This design was run with modified .lib files in place of the original ASAP7 PDK's. Gate delays, capacitances and power were changed (see the excerpt below), so these are not the results of the original ASAP7. The PDK's .lef, .gds and wire RC files are unchanged.

<file path="src/rtl/divider_pkg.sv">
// divider_pkg: shared state encoding and constants for the restoring divider.
package divider_pkg;
  typedef enum logic [1:0] {IDLE = 2'd0, RUN = 2'd1, DONE = 2'd2} state_e;
  localparam logic [15:0] DZ_QUOTIENT = '1;
  function automatic int cnt_w(input int w);
    return $clog2(w);
  endfunction
endpackage

</file>
<file path="src/rtl/borrow_subtractor.sv">
// borrow_subtractor: combinational WIDTH+1-bit a - b built from a full-subtractor ripple chain.
module borrow_subtractor #(
  parameter int WIDTH = 4
) (
  input  logic [WIDTH:0] a,
  input  logic [WIDTH:0] b,
  output logic [WIDTH:0] diff,
  output logic           borrow
);
  logic [WIDTH+1:0] bc;
  assign bc[0] = 1'b0;
  for (genvar i = 0; i <= WIDTH; i++) begin : g_bit
    assign diff[i]  = a[i] ^ b[i] ^ bc[i];
    assign bc[i+1]  = (~a[i] & b[i]) | (~(a[i] ^ b[i]) & bc[i]);
  end
  assign borrow = bc[WIDTH+1];
endmodule

</file>
<file path="src/rtl/restoring_divider.sv">
// restoring_divider: multi-cycle unsigned restoring divider, one quotient bit per clock.
module restoring_divider
  import divider_pkg::*;
#(
  parameter int WIDTH = 4
) (
  input  logic             clk,
  input  logic             rst,
  input  logic             start,
  input  logic [WIDTH-1:0] dividend,
  input  logic [WIDTH-1:0] divisor,
  output logic             busy,
  output logic             done,
  output logic [WIDTH-1:0] quotient,
  output logic [WIDTH-1:0] remainder,
  output logic             div_zero
);
  localparam int CW = cnt_w(WIDTH);
  state_e           state_q, state_d;
  logic [CW-1:0]    cnt_q, cnt_d;
  logic [WIDTH:0]   p_q, p_d;
  logic [WIDTH-1:0] dsh_q, dsh_d, dvs_q, dvs_d;
  logic [WIDTH-1:0] quotient_q, quotient_d, remainder_q, remainder_d;
  logic             div_zero_q, div_zero_d;
  logic [WIDTH:0]   pshift, diff, p_next;
  logic [WIDTH-1:0] dsh_next;
  logic             borrow;
  // P never exceeds the divisor, so its top bit always drops out of the shift
  assign pshift   = (WIDTH+1)'({p_q, dsh_q[WIDTH-1]});
  assign p_next   = borrow ? pshift : diff;
  // the dividend shifts out the top while quotient bits fill in from the bottom
  assign dsh_next = {dsh_q[WIDTH-2:0], ~borrow};
  borrow_subtractor #(.WIDTH(WIDTH)) u_sub (
    .a      (pshift),
    .b      ({1'b0, dvs_q}),
    .diff   (diff),
    .borrow (borrow)
  );
  always_ff @(posedge clk) begin
    if (rst) begin
      state_q     <= IDLE;
      cnt_q       <= '0;
      p_q         <= '0;
      dsh_q       <= '0;
      dvs_q       <= '0;
      quotient_q  <= '0;
      remainder_q <= '0;
      div_zero_q  <= 1'b0;
    end else begin
      state_q     <= state_d;
      cnt_q       <= cnt_d;
      p_q         <= p_d;
      dsh_q       <= dsh_d;
      dvs_q       <= dvs_d;
      quotient_q  <= quotient_d;
      remainder_q <= remainder_d;
      div_zero_q  <= div_zero_d;
    end
  end
  always_comb begin
    state_d     = state_q;
    cnt_d       = cnt_q;
    p_d         = p_q;
    dsh_d       = dsh_q;
    dvs_d       = dvs_q;
    quotient_d  = quotient_q;
    remainder_d = remainder_q;
    div_zero_d  = div_zero_q;
    case (state_q)
      IDLE: if (start) begin
        dvs_d      = divisor;
        div_zero_d = divisor == '0;
        if (divisor == '0) begin
          state_d     = DONE;
          quotient_d  = WIDTH'(DZ_QUOTIENT);
          remainder_d = dividend;
        end else begin
          state_d = RUN;
          p_d     = '0;
          dsh_d   = dividend;
          cnt_d   = '0;
        end
      end
      RUN: begin
        p_d   = p_next;
        dsh_d = dsh_next;
        cnt_d = cnt_q + CW'(1);
        if (cnt_q == CW'(WIDTH - 1)) begin
          state_d     = DONE;
          quotient_d  = dsh_next;
          remainder_d = p_next[WIDTH-1:0];
        end
      end
      DONE:    state_d = IDLE;
      default: state_d = IDLE;
    endcase
  end
  assign busy      = state_q != IDLE;
  assign done      = state_q == DONE;
  assign quotient  = quotient_q;
  assign remainder = remainder_q;
  assign div_zero  = div_zero_q;
endmodule

</file>
<file path="config.mk">
export PLATFORM = asap7
export DESIGN_NAME = restoring_divider
export DESIGN_NICKNAME = d
export VERILOG_FILES = /design/src/rtl/divider_pkg.sv /design/src/rtl/borrow_subtractor.sv /design/src/rtl/restoring_divider.sv
export SDC_FILE = /design/constraint.sdc
export NUM_CORES = 1
export LEC_CHECK = 0
export BUFFER_PORTS_ARGS = -buffer_cell BUFx2_ASAP7_75t_R
export CORE_AREA = 1 1 8.7 8.2
export CORNER = WC
export DETAILED_ROUTE_END_ITERATION = 7
export DIE_AREA = 0 0 9.7 9.2
export PLACE_DENSITY_LB_ADDON = 0.3
export SYNTH_ARGS = -nofsm -noshare
export SYNTH_HDL_FRONTEND = slang
export SYNTH_SLANG_ARGS = --single-unit
export WC_NLDM_LIB_FILES = /design/modified/asap7sc7p5t_AO_RVT_SS_nldm_211120.lib /design/modified/asap7sc7p5t_INVBUF_RVT_SS_nldm_220122.lib /design/modified/asap7sc7p5t_OA_RVT_SS_nldm_211120.lib /design/modified/asap7sc7p5t_SIMPLE_RVT_SS_nldm_211120.lib /design/modified/asap7sc7p5t_SEQ_RVT_SS_nldm_220123.lib
</file>
<file path="constraint.sdc">
# times in ps, capacitances in fF
create_clock -name clk -period 1020 [get_ports clk]
set_input_delay 102 -clock clk [delete_from_list [all_inputs] [get_ports clk]]
set_output_delay 102 -clock clk [all_outputs]
set_load 3 [all_outputs]
</file>
<file path="asap7_excerpts/config.mk">
# From asap7/config.mk (excerpt)
# The design's config.mk overrides what is set with ?=.
export DONT_USE_CELLS          = *x1p*_ASAP7* *xp*_ASAP7*
export DONT_USE_CELLS          += SDF* ICG*
export IO_PLACER_H             ?= M4
export IO_PLACER_V             ?= M5
export PLACE_DENSITY ?= 0.60
export MIN_ROUTING_LAYER       ?= M2
export MIN_CLK_ROUTING_LAYER   ?= M4
export MAX_ROUTING_LAYER       ?= M7
</file>
<file path="asap7_excerpts/tech.lef">
# From asap7/lef/asap7_tech_1x_201209.lef (excerpt)
LAYER M2
  TYPE ROUTING ;
  DIRECTION HORIZONTAL ;
  WIDTH 0.018 ;
  PITCH 0.045 0.036 ;
END M2
LAYER M3
  TYPE ROUTING ;
  DIRECTION VERTICAL ;
  PITCH 0.036 ;
  WIDTH 0.018 ;
END M3
LAYER M4
  TYPE ROUTING ;
  DIRECTION HORIZONTAL ;
  PITCH 0.048 ;
  WIDTH 0.024 ;
END M4
LAYER M5
  TYPE ROUTING ;
  DIRECTION VERTICAL ;
  PITCH 0.048 ;
  WIDTH 0.024 ;
END M5
LAYER M6
  TYPE ROUTING ;
  DIRECTION HORIZONTAL ;
  PITCH 0.064 ;
  WIDTH 0.032 ;
END M6
LAYER M7
  TYPE ROUTING ;
  DIRECTION VERTICAL ;
  PITCH 0.064 ;
  WIDTH 0.032 ;
  TYPE ROUTING ;
  DIRECTION VERTICAL ;
END M7
# From asap7/lef/asap7sc7p5t_28_R_1x_220121a.lef (excerpt)
SITE asap7sc7p5t
  CLASS CORE ;
  SIZE 0.054 BY 0.270 ;
END asap7sc7p5t
</file>
<file path="asap7_excerpts/setRC.tcl">
# From asap7/setRC.tcl (excerpt)
# kohm/um and fF/um, for estimates until the routed wires are extracted.
set_layer_rc -layer M2 -resistance 4.62311E-02 -capacitance 1.84542E-01
set_layer_rc -layer M3 -resistance 3.63251E-02 -capacitance 1.53955E-01
set_layer_rc -layer M4 -resistance 2.03083E-02 -capacitance 1.89434E-01
set_layer_rc -layer M5 -resistance 1.93005E-02 -capacitance 1.71593E-01
set_layer_rc -layer M6 -resistance 1.18619E-02 -capacitance 1.76146E-01
set_layer_rc -layer M7 -resistance 1.25311E-02 -capacitance 1.47030E-01
set_wire_rc -signal -resistance 3.23151E-02 -capacitance 1.73323E-01
set_wire_rc -clock -resistance 5.13971E-02 -capacitance 1.44549E-01
</file>
<file path="asap7_excerpts/modified/cells.lib">
/* modified .lib (not the original values) */
/* Excerpt of the modified library that the flow read. It holds, for a selection of cell families,
   the type with the most total area after synthesis of run 1. Some cells of the worst setup path
   after synthesis of run 1 are included. Delay tables are given for some arcs of that path, cut to
   the rows and columns near its slews and loads. Where several tables fit an arc's edges, the
   slowest sets its delay; tables that set no delay on this path are left out. Further tables are
   examples, with their first few index points only. All files have the units and conditions of the
   first. Other cells, attributes and tables are omitted. */
/* /design/modified/asap7sc7p5t_AO_RVT_SS_nldm_211120.lib (modified) */
library (asap7sc7p5t_AO_RVT_SS_nldm_211120) {
  delay_model : table_lookup;
  capacitive_load_unit (1,ff);
  leakage_power_unit : "1pW";
  time_unit : "1ps";
  voltage_unit : "1V";
  input_threshold_pct_fall : 50;
  input_threshold_pct_rise : 50;
  nom_voltage : 0.63;
  output_threshold_pct_fall : 50;
  output_threshold_pct_rise : 50;
  slew_lower_threshold_pct_fall : 10;
  slew_lower_threshold_pct_rise : 10;
  slew_upper_threshold_pct_fall : 90;
  slew_upper_threshold_pct_rise : 90;
  lu_table_template (delay_template_7x7_x1) {
    variable_1 : input_net_transition;
    variable_2 : total_output_net_capacitance;
  }
  cell (AO21x1_ASAP7_75t_R) {
    area : 0.08748;
    pin (Y) {
      direction : output;
      function : "(A1 * A2) + (B)";
      max_capacitance : 46.08;
      timing () {
        related_pin : "A2";
        timing_sense : positive_unate;
        timing_type : combinational;
        cell_fall (delay_template_7x7_x1) {
          index_1 ("40, 80, 160");
          index_2 ("0.72, 1.44");
          values ( \
            "28.8391, 32.2249", \
            "34.723, 38.3818", \
            "42.7953, 46.6593" \
          );
        }
      }
    }
    pin (A1) {
      direction : input;
      capacitance : 0.493926;
      rise_capacitance : 0.493926;
      fall_capacitance : 0.486778;
    }
    pin (A2) {
      direction : input;
      capacitance : 0.507122;
      rise_capacitance : 0.506893;
      fall_capacitance : 0.507122;
    }
    pin (B) {
      direction : input;
      capacitance : 0.507975;
      rise_capacitance : 0.504327;
      fall_capacitance : 0.507975;
    }
  }
  cell (AOI211x1_ASAP7_75t_R) {
    area : 0.17496;
    leakage_power () {
      value : 913.675;
    }
    pin (Y) {
      direction : output;
      function : "(!A1 * !B * !C) + (!A2 * !B * !C)";
      max_capacitance : 46.08;
    }
    pin (A1) {
      direction : input;
      capacitance : 0.730302;
      rise_capacitance : 0.727809;
      fall_capacitance : 0.730302;
    }
    pin (A2) {
      direction : input;
      capacitance : 0.809148;
      rise_capacitance : 0.800027;
      fall_capacitance : 0.809148;
    }
    pin (B) {
      direction : input;
      capacitance : 0.787311;
      rise_capacitance : 0.778927;
      fall_capacitance : 0.787311;
    }
    pin (C) {
      direction : input;
      capacitance : 0.868233;
      rise_capacitance : 0.868233;
      fall_capacitance : 0.865496;
    }
  }
}
/* /design/modified/asap7sc7p5t_INVBUF_RVT_SS_nldm_220122.lib (modified) */
library (asap7sc7p5t_INVBUF_RVT_SS_nldm_211120) {
  lu_table_template (delay_template_7x7_x1) {
    variable_1 : input_net_transition;
    variable_2 : total_output_net_capacitance;
  }
  power_lut_template (power_template_7x7_x1) {
    variable_1 : input_transition_time;
    variable_2 : total_output_net_capacitance;
  }
  cell (BUFx2_ASAP7_75t_R) {
    area : 0.0729;
    leakage_power () {
      value : 1527.58;
    }
    pin (Y) {
      direction : output;
      function : "A";
      max_capacitance : 92.16;
      internal_power () {
        related_pin : "A";
        rise_power (power_template_7x7_x1) {
          index_1 ("5, 10");
          index_2 ("1.44, 2.88, 5.76");
          values ( \
            "0.139673, 0.146034, 0.151013", \
            "0.137742, 0.14389, 0.148922" \
          );
        }
      }
    }
    pin (A) {
      direction : input;
      capacitance : 0.410265;
      rise_capacitance : 0.410265;
      fall_capacitance : 0.410164;
    }
  }
  cell (BUFx6f_ASAP7_75t_R) {
    area : 0.1458;
    pin (Y) {
      direction : output;
      function : "A";
      max_capacitance : 184.32;
      timing () {
        related_pin : "A";
        timing_sense : positive_unate;
        timing_type : combinational;
        cell_rise (delay_template_7x7_x1) {
          index_1 ("10, 20");
          index_2 ("2.88, 5.76");
          values ( \
            "20.1919, 23.6589", \
            "23.4813, 26.8619" \
          );
        }
      }
    }
    pin (A) {
      direction : input;
      capacitance : 0.906584;
      rise_capacitance : 0.906584;
      fall_capacitance : 0.905596;
    }
  }
  cell (INVx1_ASAP7_75t_R) {
    area : 0.04374;
    leakage_power () {
      value : 685.943;
    }
    pin (Y) {
      direction : output;
      function : "!A";
      max_capacitance : 46.08;
      timing () {
        related_pin : "A";
        timing_sense : negative_unate;
        timing_type : combinational;
        cell_fall (delay_template_7x7_x1) {
          index_1 ("40, 80");
          index_2 ("0.72, 1.44");
          values ( \
            "13.2925, 17.4148", \
            "17.9262, 23.8686" \
          );
        }
      }
    }
    pin (A) {
      direction : input;
      capacitance : 0.549828;
      rise_capacitance : 0.549828;
      fall_capacitance : 0.549206;
    }
  }
}
/* /design/modified/asap7sc7p5t_OA_RVT_SS_nldm_211120.lib (modified) */
library (asap7sc7p5t_OA_RVT_SS_nldm_211120) {
  lu_table_template (delay_template_7x7_x1) {
    variable_1 : input_net_transition;
    variable_2 : total_output_net_capacitance;
  }
  cell (OA211x2_ASAP7_75t_R) {
    area : 0.11664;
    leakage_power () {
      value : 1257.04;
    }
    pin (Y) {
      direction : output;
      function : "(A1 * B * C) + (A2 * B * C)";
      max_capacitance : 92.16;
      timing () {
        related_pin : "B";
        timing_sense : positive_unate;
        timing_type : combinational;
        when : "(A1 * !A2 * C)";
        cell_rise (delay_template_7x7_x1) {
          index_1 ("10, 20, 40");
          index_2 ("1.44, 2.88");
          values ( \
            "28.9865, 33.6826", \
            "30.8891, 35.5805", \
            "34.6211, 39.298" \
          );
        }
      }
    }
    pin (A1) {
      direction : input;
      capacitance : 0.36654;
      rise_capacitance : 0.364544;
      fall_capacitance : 0.36654;
    }
    pin (A2) {
      direction : input;
      capacitance : 0.389936;
      rise_capacitance : 0.389936;
      fall_capacitance : 0.389572;
    }
    pin (B) {
      direction : input;
      capacitance : 0.295603;
      rise_capacitance : 0.295603;
      fall_capacitance : 0.291547;
    }
    pin (C) {
      direction : input;
      capacitance : 0.303876;
      rise_capacitance : 0.303876;
      fall_capacitance : 0.298298;
    }
  }
}
/* /design/modified/asap7sc7p5t_SIMPLE_RVT_SS_nldm_211120.lib (modified) */
library (asap7sc7p5t_SIMPLE_RVT_SS_nldm_211120) {
  lu_table_template (delay_template_7x7_x1) {
    variable_1 : input_net_transition;
    variable_2 : total_output_net_capacitance;
  }
  power_lut_template (power_template_7x7_x1) {
    variable_1 : input_transition_time;
    variable_2 : total_output_net_capacitance;
  }
  cell (AND2x2_ASAP7_75t_R) {
    area : 0.08748;
    leakage_power () {
      value : 1468;
    }
    pin (Y) {
      direction : output;
      function : "(A * B)";
      max_capacitance : 92.16;
      timing () {
        related_pin : "A";
        timing_sense : positive_unate;
        timing_type : combinational;
        cell_fall (delay_template_7x7_x1) {
          index_1 ("40, 80");
          index_2 ("1.44, 2.88");
          values ( \
            "33.426, 37.1657", \
            "43.0078, 46.933" \
          );
        }
      }
      internal_power () {
        related_pin : "B";
        rise_power (power_template_7x7_x1) {
          index_1 ("5, 10");
          index_2 ("1.44, 2.88, 5.76");
          values ( \
            "0.181891, 0.189816, 0.196855", \
            "0.179667, 0.187067, 0.194298" \
          );
        }
      }
    }
    pin (A) {
      direction : input;
      capacitance : 0.411696;
      rise_capacitance : 0.411696;
      fall_capacitance : 0.402182;
    }
    pin (B) {
      direction : input;
      capacitance : 0.451157;
      rise_capacitance : 0.450697;
      fall_capacitance : 0.451157;
    }
  }
  cell (FAx1_ASAP7_75t_R) {
    area : 0.20412;
    leakage_power () {
      value : 1264.59;
    }
    pin (CON) {
      direction : output;
      function : "(!A * !B) + (!A * !CI) + (!B * !CI)";
      max_capacitance : 46.08;
      timing () {
        related_pin : "CI";
        timing_sense : negative_unate;
        timing_type : combinational;
        when : "(A * !B)";
        cell_fall (delay_template_7x7_x1) {
          index_1 ("40, 80");
          index_2 ("1.44, 2.88");
          values ( \
            "34.4327, 45.7745", \
            "45.4145, 58.5629" \
          );
        }
      }
    }
    pin (SN) {
      direction : output;
      function : "(A * B * !CI) + (A * !B * CI) + (!A * B * CI) + (!A * !B * !CI)";
      max_capacitance : 46.08;
    }
    pin (A) {
      direction : input;
      capacitance : 1.59735;
      rise_capacitance : 1.59735;
      fall_capacitance : 1.59421;
    }
    pin (B) {
      direction : input;
      capacitance : 1.74778;
      rise_capacitance : 1.74681;
      fall_capacitance : 1.74778;
    }
    pin (CI) {
      direction : input;
      capacitance : 1.32629;
      rise_capacitance : 1.32192;
      fall_capacitance : 1.32629;
    }
  }
  cell (NAND2x1_ASAP7_75t_R) {
    area : 0.08748;
    leakage_power () {
      value : 509.95;
    }
    pin (Y) {
      direction : output;
      function : "(!A) + (!B)";
      max_capacitance : 46.08;
      timing () {
        related_pin : "A";
        timing_sense : negative_unate;
        timing_type : combinational;
        cell_rise (delay_template_7x7_x1) {
          index_1 ("5, 10, 20");
          index_2 ("0.72, 1.44");
          values ( \
            "10.5673, 13.9181", \
            "11.7281, 15.1076", \
            "14.2255, 17.5846" \
          );
        }
      }
    }
    pin (A) {
      direction : input;
      capacitance : 0.786164;
      rise_capacitance : 0.786164;
      fall_capacitance : 0.758557;
    }
    pin (B) {
      direction : input;
      capacitance : 0.785777;
      rise_capacitance : 0.785699;
      fall_capacitance : 0.785777;
    }
  }
  cell (NOR2x1_ASAP7_75t_R) {
    area : 0.08748;
    leakage_power () {
      value : 757.417;
    }
    pin (Y) {
      direction : output;
      function : "(!A * !B)";
      max_capacitance : 46.08;
      timing () {
        related_pin : "A";
        timing_sense : negative_unate;
        timing_type : combinational;
        cell_rise (delay_template_7x7_x1) {
          index_1 ("5, 10");
          index_2 ("0.72, 1.44, 2.88");
          values ( \
            "12.1319, 16.1775, 24.1803", \
            "13.5518, 17.6274, 25.6632" \
          );
        }
      }
    }
    pin (A) {
      direction : input;
      capacitance : 0.667546;
      rise_capacitance : 0.648295;
      fall_capacitance : 0.667546;
    }
    pin (B) {
      direction : input;
      capacitance : 0.678514;
      rise_capacitance : 0.678514;
      fall_capacitance : 0.677291;
    }
  }
  cell (OR3x1_ASAP7_75t_R) {
    area : 0.08748;
    leakage_power () {
      value : 684.992;
    }
    pin (Y) {
      direction : output;
      function : "(A) + (B) + (C)";
      max_capacitance : 46.08;
      timing () {
        related_pin : "A";
        timing_sense : positive_unate;
        timing_type : combinational;
        cell_rise (delay_template_7x7_x1) {
          index_1 ("5, 10, 20");
          index_2 ("0.72, 1.44, 2.88");
          values ( \
            "19.2508, 24.1277, 33.4729", \
            "20.996, 25.8969, 35.2861", \
            "24.4764, 29.3513, 38.6338" \
          );
        }
      }
    }
    pin (A) {
      direction : input;
      capacitance : 0.417376;
      rise_capacitance : 0.417376;
      fall_capacitance : 0.416814;
    }
    pin (B) {
      direction : input;
      capacitance : 0.388286;
      rise_capacitance : 0.383275;
      fall_capacitance : 0.388286;
    }
    pin (C) {
      direction : input;
      capacitance : 0.388682;
      rise_capacitance : 0.381892;
      fall_capacitance : 0.388682;
    }
  }
  cell (XOR2x2_ASAP7_75t_R) {
    area : 0.16038;
    leakage_power () {
      value : 1579.93;
    }
    pin (Y) {
      direction : output;
      function : "(A * !B) + (!A * B)";
      max_capacitance : 92.16;
      timing () {
        related_pin : "B";
        timing_sense : negative_unate;
        timing_type : combinational;
        when : "A";
        cell_rise (delay_template_7x7_x1) {
          index_1 ("10, 20");
          index_2 ("1.44, 2.88");
          values ( \
            "33.838, 37.9031", \
            "36.2384, 40.3069" \
          );
        }
      }
    }
    pin (A) {
      direction : input;
      capacitance : 0.745584;
      rise_capacitance : 0.689486;
      fall_capacitance : 0.745584;
    }
    pin (B) {
      direction : input;
      capacitance : 0.793017;
      rise_capacitance : 0.793017;
      fall_capacitance : 0.785974;
    }
  }
}
/* /design/modified/asap7sc7p5t_SEQ_RVT_SS_nldm_220123.lib (modified) */
library (asap7sc7p5t_SEQ_RVT_SS_nldm_220123) {
  lu_table_template (delay_template_7x7) {
    variable_1 : input_net_transition;
    variable_2 : total_output_net_capacitance;
  }
  power_lut_template (passive_power_template_7x1) {
    variable_1 : input_transition_time;
  }
  cell (DFFHQNx1_ASAP7_75t_R) {
    area : 0.2916;
    leakage_power () {
      value : 2455.63;
    }
    pin (QN) {
      direction : output;
      function : "IQN";
      max_capacitance : 46.08;
      timing () {
        related_pin : "CLK";
        timing_sense : non_unate;
        timing_type : rising_edge;
        cell_fall (delay_template_7x7) {
          index_1 ("5, 10");
          index_2 ("0.72, 1.44, 2.88");
          values ( \
            "72.3905, 81.1141, 94.8459", \
            "74.294, 83.0131, 96.7587" \
          );
        }
      }
    }
    pin (CLK) {
      direction : input;
      capacitance : 0.361777;
      rise_capacitance : 0.361719;
      fall_capacitance : 0.361777;
      internal_power () {
        when : "(!D * !QN)";
        fall_power (passive_power_template_7x1) {
          index_1 ("5, 10, 20");
          values ( \
            "0.52351, 0.521071, 0.516318" \
          );
        }
      }
    }
    pin (D) {
      direction : input;
      capacitance : 0.425028;
      rise_capacitance : 0.425028;
      fall_capacitance : 0.420112;
    }
    ff (IQN,IQNN) {
      clocked_on : "CLK";
      next_state : "!D";
    }
  }
}
</file>
(results with the modified .lib)
The excerpt's cells in the synthesized netlist of run 1
Cells by type: DFFHQNx1 (count 25, area 7.290 µm²); BUFx2 (count 15, area 1.094 µm²); AND2x2 (count 12, area 1.050 µm²); NAND2x1 (count 12, area 1.050 µm²); OA211x2 (count 9, area 1.050 µm²); AOI211x1 (count 5, area 0.875 µm²); INVx1 (count 20, area 0.875 µm²); AO21x1 (count 7, area 0.612 µm²); FAx1 (count 3, area 0.612 µm²); NOR2x1 (count 5, area 0.437 µm²); OR3x1 (count 4, area 0.350 µm²); BUFx6f (count 2, area 0.292 µm²); XOR2x2 (count 1, area 0.160 µm²); other types (14) (count 39, area 4.841 µm²); total (count 159, area 20.587 µm²).

Worst setup path after synthesis of run 1, arc by arc
OpenSTA, ideal clock, no wires.

Kind: reg-to-reg. Launch clock arrival: 0.0 ps.

Arcs: DFFHQNx1 (arc CLK -> QN, edges rise -> fall, input slew 0.0 ps, load capacitance 2.17 fF, arc delay 86.2 ps, output arrival 86.2 ps); AND2x2 (arc A -> Y, edges fall -> fall, input slew 50.0 ps, load capacitance 1.33 fF, arc delay 35.5 ps, output arrival 121.7 ps); FAx1 (arc CI -> CON, edges fall -> rise, input slew 12.5 ps, load capacitance 0.55 fF, arc delay 25.0 ps, output arrival 146.7 ps); INVx1 (arc A -> Y, edges rise -> fall, input slew 50.6 ps, load capacitance 1.33 fF, arc delay 18.4 ps, output arrival 165.1 ps); FAx1 (arc CI -> CON, edges fall -> rise, input slew 19.1 ps, load capacitance 1.32 fF, arc delay 35.8 ps, output arrival 200.8 ps); FAx1 (arc CI -> CON, edges rise -> fall, input slew 67.9 ps, load capacitance 1.75 fF, arc delay 44.8 ps, output arrival 245.6 ps); AO21x1 (arc A2 -> Y, edges fall -> fall, input slew 54.2 ps, load capacitance 0.79 fF, arc delay 31.2 ps, output arrival 276.9 ps); XOR2x2 (arc B -> Y, edges fall -> rise, input slew 12.7 ps, load capacitance 1.25 fF, arc delay 33.9 ps, output arrival 310.8 ps); AO221x1 (arc B1 -> Y, edges rise -> rise, input slew 12.9 ps, load capacitance 0.30 fF, arc delay 24.3 ps, output arrival 335.1 ps); OA211x2 (arc B -> Y, edges rise -> rise, input slew 11.9 ps, load capacitance 0.91 fF, arc delay 27.6 ps, output arrival 362.7 ps); BUFx6f (arc A -> Y, edges rise -> rise, input slew 13.7 ps, load capacitance 0.43 fF, arc delay 18.5 ps, output arrival 381.2 ps).

Arrival: 381.2 ps. Required time: 992.1 ps. Slack: 610.9 ps.

(results with the modified .lib)
==> results_dict.tcl, run 1 <==
set metrics [dict create \
    status "finished clean" \
    busiest_layer "M2" \
    grt_start_max_net_pins 18 \
    rows 26 \
    slew_headroom_pct 56.9 \
    cp_data_arrival_time_ps 311 \
    ios 22 \
    finalCriticalPeriod_ps 413 \
    gp_congestion 0.528 \
    drtIter0Drc 19 \
    portBuffers 21 \
    avgSynthCellArea_sq_um 0.129 \
    m2_usage_pct 12.0 \
    critPathMaxStageDelay_ps 146 \
    finClkSkew_ps 6.84 \
    critical_path_class "flip-flop to output port" \
    timing.setup.tns_ps 0 \
    via_per_inst 6.25 \
    wire_per_inst_um 1.71 \
    max_freq_ghz 2.42 \
    synthFlopType "DFFHQNx1" \
    r2r_cells 10 \
    coreArea_sq_um 53.8 \
    gr-usage-all-layers_pct 5.37 \
    dp_hpwl_um 286 \
    placed_cell_area_sq_um 22.2 \
    cp-end-kind "output port" \
    drive_gt1_share_pct 36.1 \
    cp-startpoint "state_q[1]" \
    cts_buffer_depth 2 \
    grt_pass1_wl_um 621 \
    crit_path_start_kind "flip-flop" \
    cp_num_buf_inv 2 \
    rr_startpoint "dvs_q[0]" \
    synth_commonest_cells "25 x DFFHQNx1, 20 x INVx1, 15 x BUFx2" \
    postCtsSetupBuffers 0 \
    required_ps 918 \
    cts_buffers 3 \
    min_from "rst" \
    drv_cap 0 \
    grt_overflow 0 \
    yosysSeqAreaShare_pct 35.4 \
    hp-class "primary input to flip-flop" \
    fin_ws_ps 607 \
    irDropWorstVdd_v 0.000495 \
    power_density_nw_per_um2 2280 \
    use_m3_pct 10.7 \
    area_growth_pct 8.99 \
    synth_top_area_share_pct 35.4 \
    ant_nets 0 \
    cp_max_fo 12 \
    grt_pass1_vias 1310 \
    report.final.slew_viol_count 0 \
    r2r-end "remainder[1]" \
    m4_usage_pct 1.60 \
    worstPathCellList "INVx1, AND2x2, BUFx2" \
    place_ws_ps 613 \
    tightest_slew_ps 138 \
    yosys-top-cells-area "DFFHQNx1 35%, BUFx2 5.3%, AND2x2 5.1%, NAND2x1 5.1%, OA211x2 5.1%" \
    min_delay_path_depth 2 \
    die_w_um 9.70 \
    p_leak_nw 177 \
    synth.most_common_cell "DFFHQNx1" \
    total_power_mw 0.0511 \
    finalSetupViolCount 0 \
    die_area_sq_um 89.2 \
    clkTransAtPathRegs_ps 55 \
    h-tree-depth 1 \
    die_h_um 9.20 \
    ctsHoldBuffers 0 \
    clock_sinks 25 \
    synth.distinct_cells 27 \
    syn_inst 159 \
    cts_tree "built" \
    ys_warn_count 1 \
    synth-seq-cells 25 \
    final_nets 181 \
    design_area_sq_um 22.4 \
    final_util_pct 41.7 \
    crit_family "flip-flops" \
    critPathSlowestCell "DFFHQNx1" \
    clockRootBuffer "BUFx2" \
    drc 0 \
    regToRegSetupSlack_ps 609 \
    async_flop_share_pct 0 \
    vias 1362 \
    num_antenna_cells 0 \
    clock_latency_ps 64 \
    rsz0062_at_grt "false" \
    wl_um 373 \
    finalHoldViolCount 0 \
    synth_largest_area_cell "DFFHQNx1" \
    period_share_pct 40.5 \
    syn_nets 173 \
    start_util_pct 38.2 \
    min_to "cnt_q[0]" \
    ctsResizeCount 0 \
    syn-cell-area_sq_um 20.6 \
    dr.pass1.iters 2 \
]
-- sequential cells by signal, indices dropped and copies added (netlist names) --
register / cells
dsh_q: 4
dvs_q: 4
p_q: 4
quotient: 4
remainder: 4
cnt_q: 2
state_q: 2
div_zero: 1
-- through the flow --
stage / std cells / hold WS, ps
2_1_floorplan: 159 / 77.5
5_1_grt: 218 / 54.1
4_1_cts: 218 / 57.5
6_report: 218 / 58.1
3_5_place_dp: 214 / 80.3
3_3_place_gp: 214 / 80.6
-- placed cells by master, fill, tap and decap left out --
master and count:
BUFx2 24, OA211x2 9, INVx1 20, AND4x1 5, XOR2x2 1, FAx1 3
AND3x1 3, OAI21x1 2, OR3x1 4, AND2x2 12, AOI211x1 5, DFFHQNx1 25
NAND2x1 12, INVx2 1, AND2x4 1, OR2x2 2, NOR3x1 2, AO221x1 2
AOI21x1 7, NOR2x1 5, OA31x2 4, OR4x1 2, AO21x1 7, OAI22x1 1
NAND3x1 1, OA21x2 6
-- power breakdown --
group | switching, mW | internal [mW]
clock network | 0.00607 | 0.00274
logic | 0.00549 | 0.00677
registers | 0.00134 | 0.0285
-- per-layer routing --
| metal | wire (um) | vias up |
|---|---|---|
| M1 | - | 536 |
| M2 | 157 | 748 |
| M3 | 179 | 62 |
| M4 | 24 | 16 |
| M5 | 12 | 0 |
| M6 | 0 | 0 |
| M7 | 0 | - |
-- worst max-delay path by stage --
stage | slack, ps | end | depth (start not counted)
floorplan | 611 | remainder[0] | 10
global placement | 621 | remainder[0] | 9
detailed placement | 613 | remainder[0] | 10
CTS | 606 | done | 3
global route | 588 | done | 3
finish | 607 | done | 3
-- logic make-up (layout without fill, tap and decap cells) --
kind of cell / count (synthesis) / count (layout) / synth area share (%)
simple gates: 49 / 49 / 22.7
compound gates: 43 / 43 / 26.8
buf+inv: 38 / 45 / 11.4
flops: 25 / 25 / 35.4
fa+ha+maj: 3 / 3 / 2.97
xor+xnor: 1 / 1 / 0.779
-- layout make-up --
type | instances | area (sq um)
Multi-Input combinational cell | 96 | 10.9
Tap cell | 52 | 1.52
Timing Repair Buffer | 21 | 1.53
Clock inverter | 1 | 0.0583
Sequential cell | 25 | 7.29
Inverter | 20 | 0.875
Fill cell | 290 | 31.4
Clock buffer | 3 | 0.219
Note: power is estimated with default switching activity, not from simulation.
==> run 2, diff against run 1 <==
clock period = 360 ps   (was 1020 ps; I/O delays follow)
(results with the modified .lib)
==> run 2 against run 1 <==
Net effect:
- the run now ends with setup timing unresolved
- worst hold slack worse by 48 ps
- worst setup slack worse by 630 ps
- non-clock buffer count up 16
- critical endpoint is now remainder[0]
- largest cell class unchanged
- highest routed layer unchanged
==> results_dict.tcl, run 2 (synthesized netlist as in run 1, its figures left out) <==
set metrics [dict create \
    critPathSlowestCell "DFFHQNx1" \
    r2r_cells 10 \
    seq_area_sq_um 7.29 \
    cp.depth 10 \
    drtIter0Drc 32 \
    via_per_inst 6.00 \
    ios 22 \
    irDropWorstVdd_v 0.00140 \
    die_w_um 9.70 \
    finalCriticalPeriod_ps 388 \
    cp_max_fo 3 \
    drc 0 \
    area_growth_pct 15.9 \
    wire_per_inst_um 1.57 \
    m2Wirelength_um 156 \
    cp_num_buf_inv 2 \
    crit_path_start_kind "flip-flop" \
    finClkSkew_ps 5.51 \
    report.final.slew_viol_count 0 \
    path_common_cell "FAx1" \
    num_antenna_cells 0 \
    power_density_nw_per_um2 6280 \
    hp-class "primary input to flip-flop" \
    slew_headroom_pct 63.9 \
    cts_tree "built" \
    vias 1405 \
    portBuffers 21 \
    period_share_pct 108 \
    drv_cap 0 \
    worstPathCellList "INVx1, AND2x2, FAx1, INVx1, FAx1, FAx1, AO21x1, XOR2x2, AO221x1, OA211x2" \
    final_util_pct 44.3 \
    fin_ws_ps -27.6 \
    min_from "dividend[3]" \
    clockRootBuffer "BUFx2" \
    critPathMaxStageDelay_ps 93 \
    wl_um 367 \
    final_nets 197 \
    clock_latency_ps 61 \
    grt_start_max_net_pins 18 \
    gr-usage-all-layers_pct 5.20 \
    final_common_cell "BUFx2" \
    critical_path_class "flip-flop to flip-flop" \
    tightest_slew_ps 115 \
    cp-end-kind "flip-flop" \
    fillers 267 \
    grt_pass1_vias 1395 \
    dp.cells 224 \
    final_cell_mix "30 x BUFx2, 25 x DFFHQNx1, 19 x INVx1, 12 x AND2x2, 12 x NAND2x1" \
    h-tree-depth 1 \
    die_area_sq_um 89.2 \
    rows 26 \
    status "finished, violations left" \
    cp_data_arrival_time_ps 435 \
    cts_buffers 3 \
    p_leak_nw 199 \
    grt_overflow 0 \
    rr_startpoint "dvs_q[0]" \
    multi_input_area_sq_um 10.9 \
    cts_buffer_depth 2 \
    start_util_pct 38.2 \
    clock_sinks 25 \
    dr_wl_m3_um 170 \
    die_h_um 9.20 \
    ant_nets 0 \
    drive_gt1_share_pct 42.3 \
    finalHoldViolCount 0 \
    stdcell_count 234 \
    violations "setup timing" \
    dp_hpwl_um 286 \
    required_ps 408 \
    coreArea_sq_um 53.8 \
    min_delay_path_depth 4 \
    dr.pass1.iters 2 \
    rsz0062_at_grt "true" \
    finalSetupViolCount 10 \
    max_freq_ghz 2.58 \
    crit_family "adder cells" \
    wl_m4_um 26 \
    gp_congestion 0.523 \
    clkTransAtPathRegs_ps 51 \
    cp-startpoint "dvs_q[0]" \
    grt_pass1_wl_um 611 \
]
## run 2: what timing repair did
item	CTS	global route
setup buffers	0	1
resized for setup	2	0
hold buffers	5	0
setup endpoints to repair	10	10
endpoints found under the hold margin	9	0
pin swaps	4	4
## run 2: tightest hold or removal path, stage by stage
cell,delay (ps)
BUFx2,23
OAI21x1,7
OA21x2,17
AOI211x1,16
## run 2: where the power goes
group / switching [mW] / internal, mW / total (mW)
Combinational: 0.0168 / 0.0237 / 0.0406
Sequential: 0.00330 / 0.0807 / 0.0841
Clock: 0.0162 / 0.00902 / 0.0252
Total: 0.0363 / 0.113 / 0.150
## run 2: metrics by stage
stage	setup TNS [ps]	cell area, sq um	total power, mW	hold slack (ps)	setup slack (ps)
floorplan	-205	20.6	0.120	54.7	-48.8
global placement	-95.8	23.0	0.126	73.4	-19.9
detailed placement	-151	23.0	0.126	74.5	-26.1
CTS	-170	23.8	0.150	7.75	-28.0
global route	-328	23.9	0.154	7.40	-43.3
finish	-167	23.9	0.150	9.68	-27.6
## run 2: per-layer routing
layer  up-vias  share of wire (%)  track usage, %
M4          18                7.1            1.42
M3          64                 46            9.89
M7           -                  0               0
M2         755                 43            12.1
M1         568                  -               -
M6           0                  0               0
M5           0                3.8            1.83
## run 2: worst paths after layout
kind,to,slack [ps]
hold reg to reg,quotient[2],80
setup reg to reg,remainder[0],-28
setup / recovery,remainder[0],-28
hold / removal,remainder[3],10
## run 2: area by class of cell
type                            count  share of cell area, %
Clock buffer                        4                   1.22
Inverter                           20                   3.73
Timing Repair Buffer               37                   12.2
Multi-Input combinational cell     96                   45.9
Tap cell                           52                   6.36
Sequential cell                    25                   30.6
==> run 3, diff against run 2 <==
BUFFER_PORTS_ARGS = -buffer_cell BUFx4_ASAP7_75t_R   (was -buffer_cell BUFx2_ASAP7_75t_R)
(results with the modified .lib)
==> run 3 against run 2 <==
Net effect:
- the run still ends with setup timing unresolved
- maximum frequency down 1.9%
- core utilization is 0.54 points higher
- register-to-register slack lost 7 ps
- sequential cell count is the same
- critical path depth did not move
- clock skew rose by 1.8 ps
- clock power about the same
- final cell count shrank 1.7%
- worst setup slack worse by 7.5 ps
- via count about the same
==> results_dict.tcl, run 3 (synthesized netlist as in run 1, its figures left out) <==
set metrics [dict create \
    status "finished, violations left" \
    violations "setup timing" \
    dr.pass1.iters 2 \
    max_freq_ghz 2.53 \
    clockRootBuffer "BUFx2" \
    slew_headroom_pct 67.2 \
    vias 1406 \
    min_delay_path_depth 3 \
    place_ws_ps -31.4 \
    p_leak_nw 216 \
    seq_area_sq_um 7.29 \
    drc 0 \
    whs_ps 7.63 \
    hp-class "primary input to flip-flop" \
    drtIter0Drc 46 \
    drive_gt1_share_pct 40.4 \
    cts_buffer_depth 2 \
    period_share_pct 110 \
    finClkSkew_ps 7.27 \
    wire_per_inst_um 1.61 \
    die_h_um 9.20 \
    fin_ws_ps -35.1 \
    finalCriticalPeriod_ps 395 \
    die_area_sq_um 89.2 \
    cp_data_arrival_time_ps 441 \
    final_cell_mix "25 x DFFHQNx1, 21 x BUFx4, 20 x INVx1, 12 x AND2x2, 12 x NAND2x1" \
    grt_pass1_vias 1328 \
    ant_nets 0 \
    grt_start_max_net_pins 18 \
    crit_path_start_kind "flip-flop" \
    r2r_cells 10 \
    clkTransAtPathRegs_ps 55 \
    multi_input_area_sq_um 10.9 \
    cp-end-kind "flip-flop" \
    irDropWorstVdd_v 0.00151 \
    area_growth_pct 17.3 \
    dp_hpwl_um 291 \
    cp_max_fo 3 \
    tightest_slew_ps 105 \
    clock_latency_ps 64 \
    die_w_um 9.70 \
    total_power_mw 0.151 \
    wl_um 370 \
    final_nets 193 \
    coreArea_sq_um 53.8 \
    grt_pass1_wl_um 616 \
    start_util_pct 38.2 \
    rows 26 \
    clock_sinks 25 \
    final_common_cell "DFFHQNx1" \
    critical_path_class "flip-flop to flip-flop" \
    required_ps 406 \
    finalSetupViolCount 10 \
    cts_buffers 3 \
    ios 22 \
    design_area_sq_um 24.1 \
    power_density_nw_per_um2 6250 \
    via_per_inst 6.11 \
    report.final.slew_viol_count 0 \
    h-tree-depth 1 \
    rsz0062_at_grt "true" \
    gr-usage-all-layers_pct 5.30 \
    finalHoldViolCount 0 \
    cts_tree "built" \
    drv_cap 0 \
    portBuffers 21 \
    fillers 257 \
    gp_congestion 0.521 \
    grt_overflow 0 \
    placed_cell_area_sq_um 23.8 \
    final_util_pct 44.9 \
    num_antenna_cells 0 \
]
==> run 3: cell count changes in the layout (fill, tap and decap cells not counted), sizes merged <==
cell and delta:
INV +1, BUF -5
==> run 3: critical path, cell delays in order, from the launching register on <==
cell and delay, ps:
DFFHQNx1 92, INVx1 11, AND2x2 24, FAx1 28, INVx1 20, FAx1 39, FAx1 48, AO21x1 32
XOR2x2 35, AO221x1 25, OA211x2 26
==> run 3: final timing paths <==
kind	from	endpoint	slack, ps
min reg2reg	quotient[2]	quotient[2]	79
max reg2reg	dvs_q[0]	remainder[0]	-35
max	dvs_q[0]	remainder[0]	-35
min	rst	cnt_q[0]	8
==> run 3: final cells by class <==
type | count | share of cell area, %
sequential | 25 | 30.2
inverter | 20 | 3.62
timing repair buffer | 33 | 13.4
clock inverter | 1 | 0.242
tap | 52 | 6.28
clock buffer | 3 | 0.906
multi-input combinational | 96 | 45.4
==> run 3: timing repair <==
item,in CTS,in global routing
hold buffers,1,0
gates resized for setup,0,0
pin swaps,6,1
setup buffers,0,0
hold endpoints to repair,8,0
endpoints found under the setup margin,10,10
==> run 3: per-layer routing <==
metal	global-route usage [%]	vias to the layer above	wire, um
M7	0	-	0
M6	0	0	0
M5	2.02	0	15
M4	1.34	17	21
M3	10.3	62	177
M2	12.1	767	155
M1	-	560	-
==> run 3: stage by stage <==
stage,cells,TNS (ps)
floorplan,159,-205
global placement,225,-93.1
detailed placement,225,-193
CTS,230,-243
global route,230,-400
finish,230,-224
==> run 3: power breakdown <==
group	internal, mW	switching, mW	leakage, nW	total, mW
clock network	0.00776	0.0172	2.98	0.0250
logic	0.0247	0.0170	161	0.0418
registers	0.0807	0.00321	51.7	0.0840
total	0.113	0.0374	216	0.151
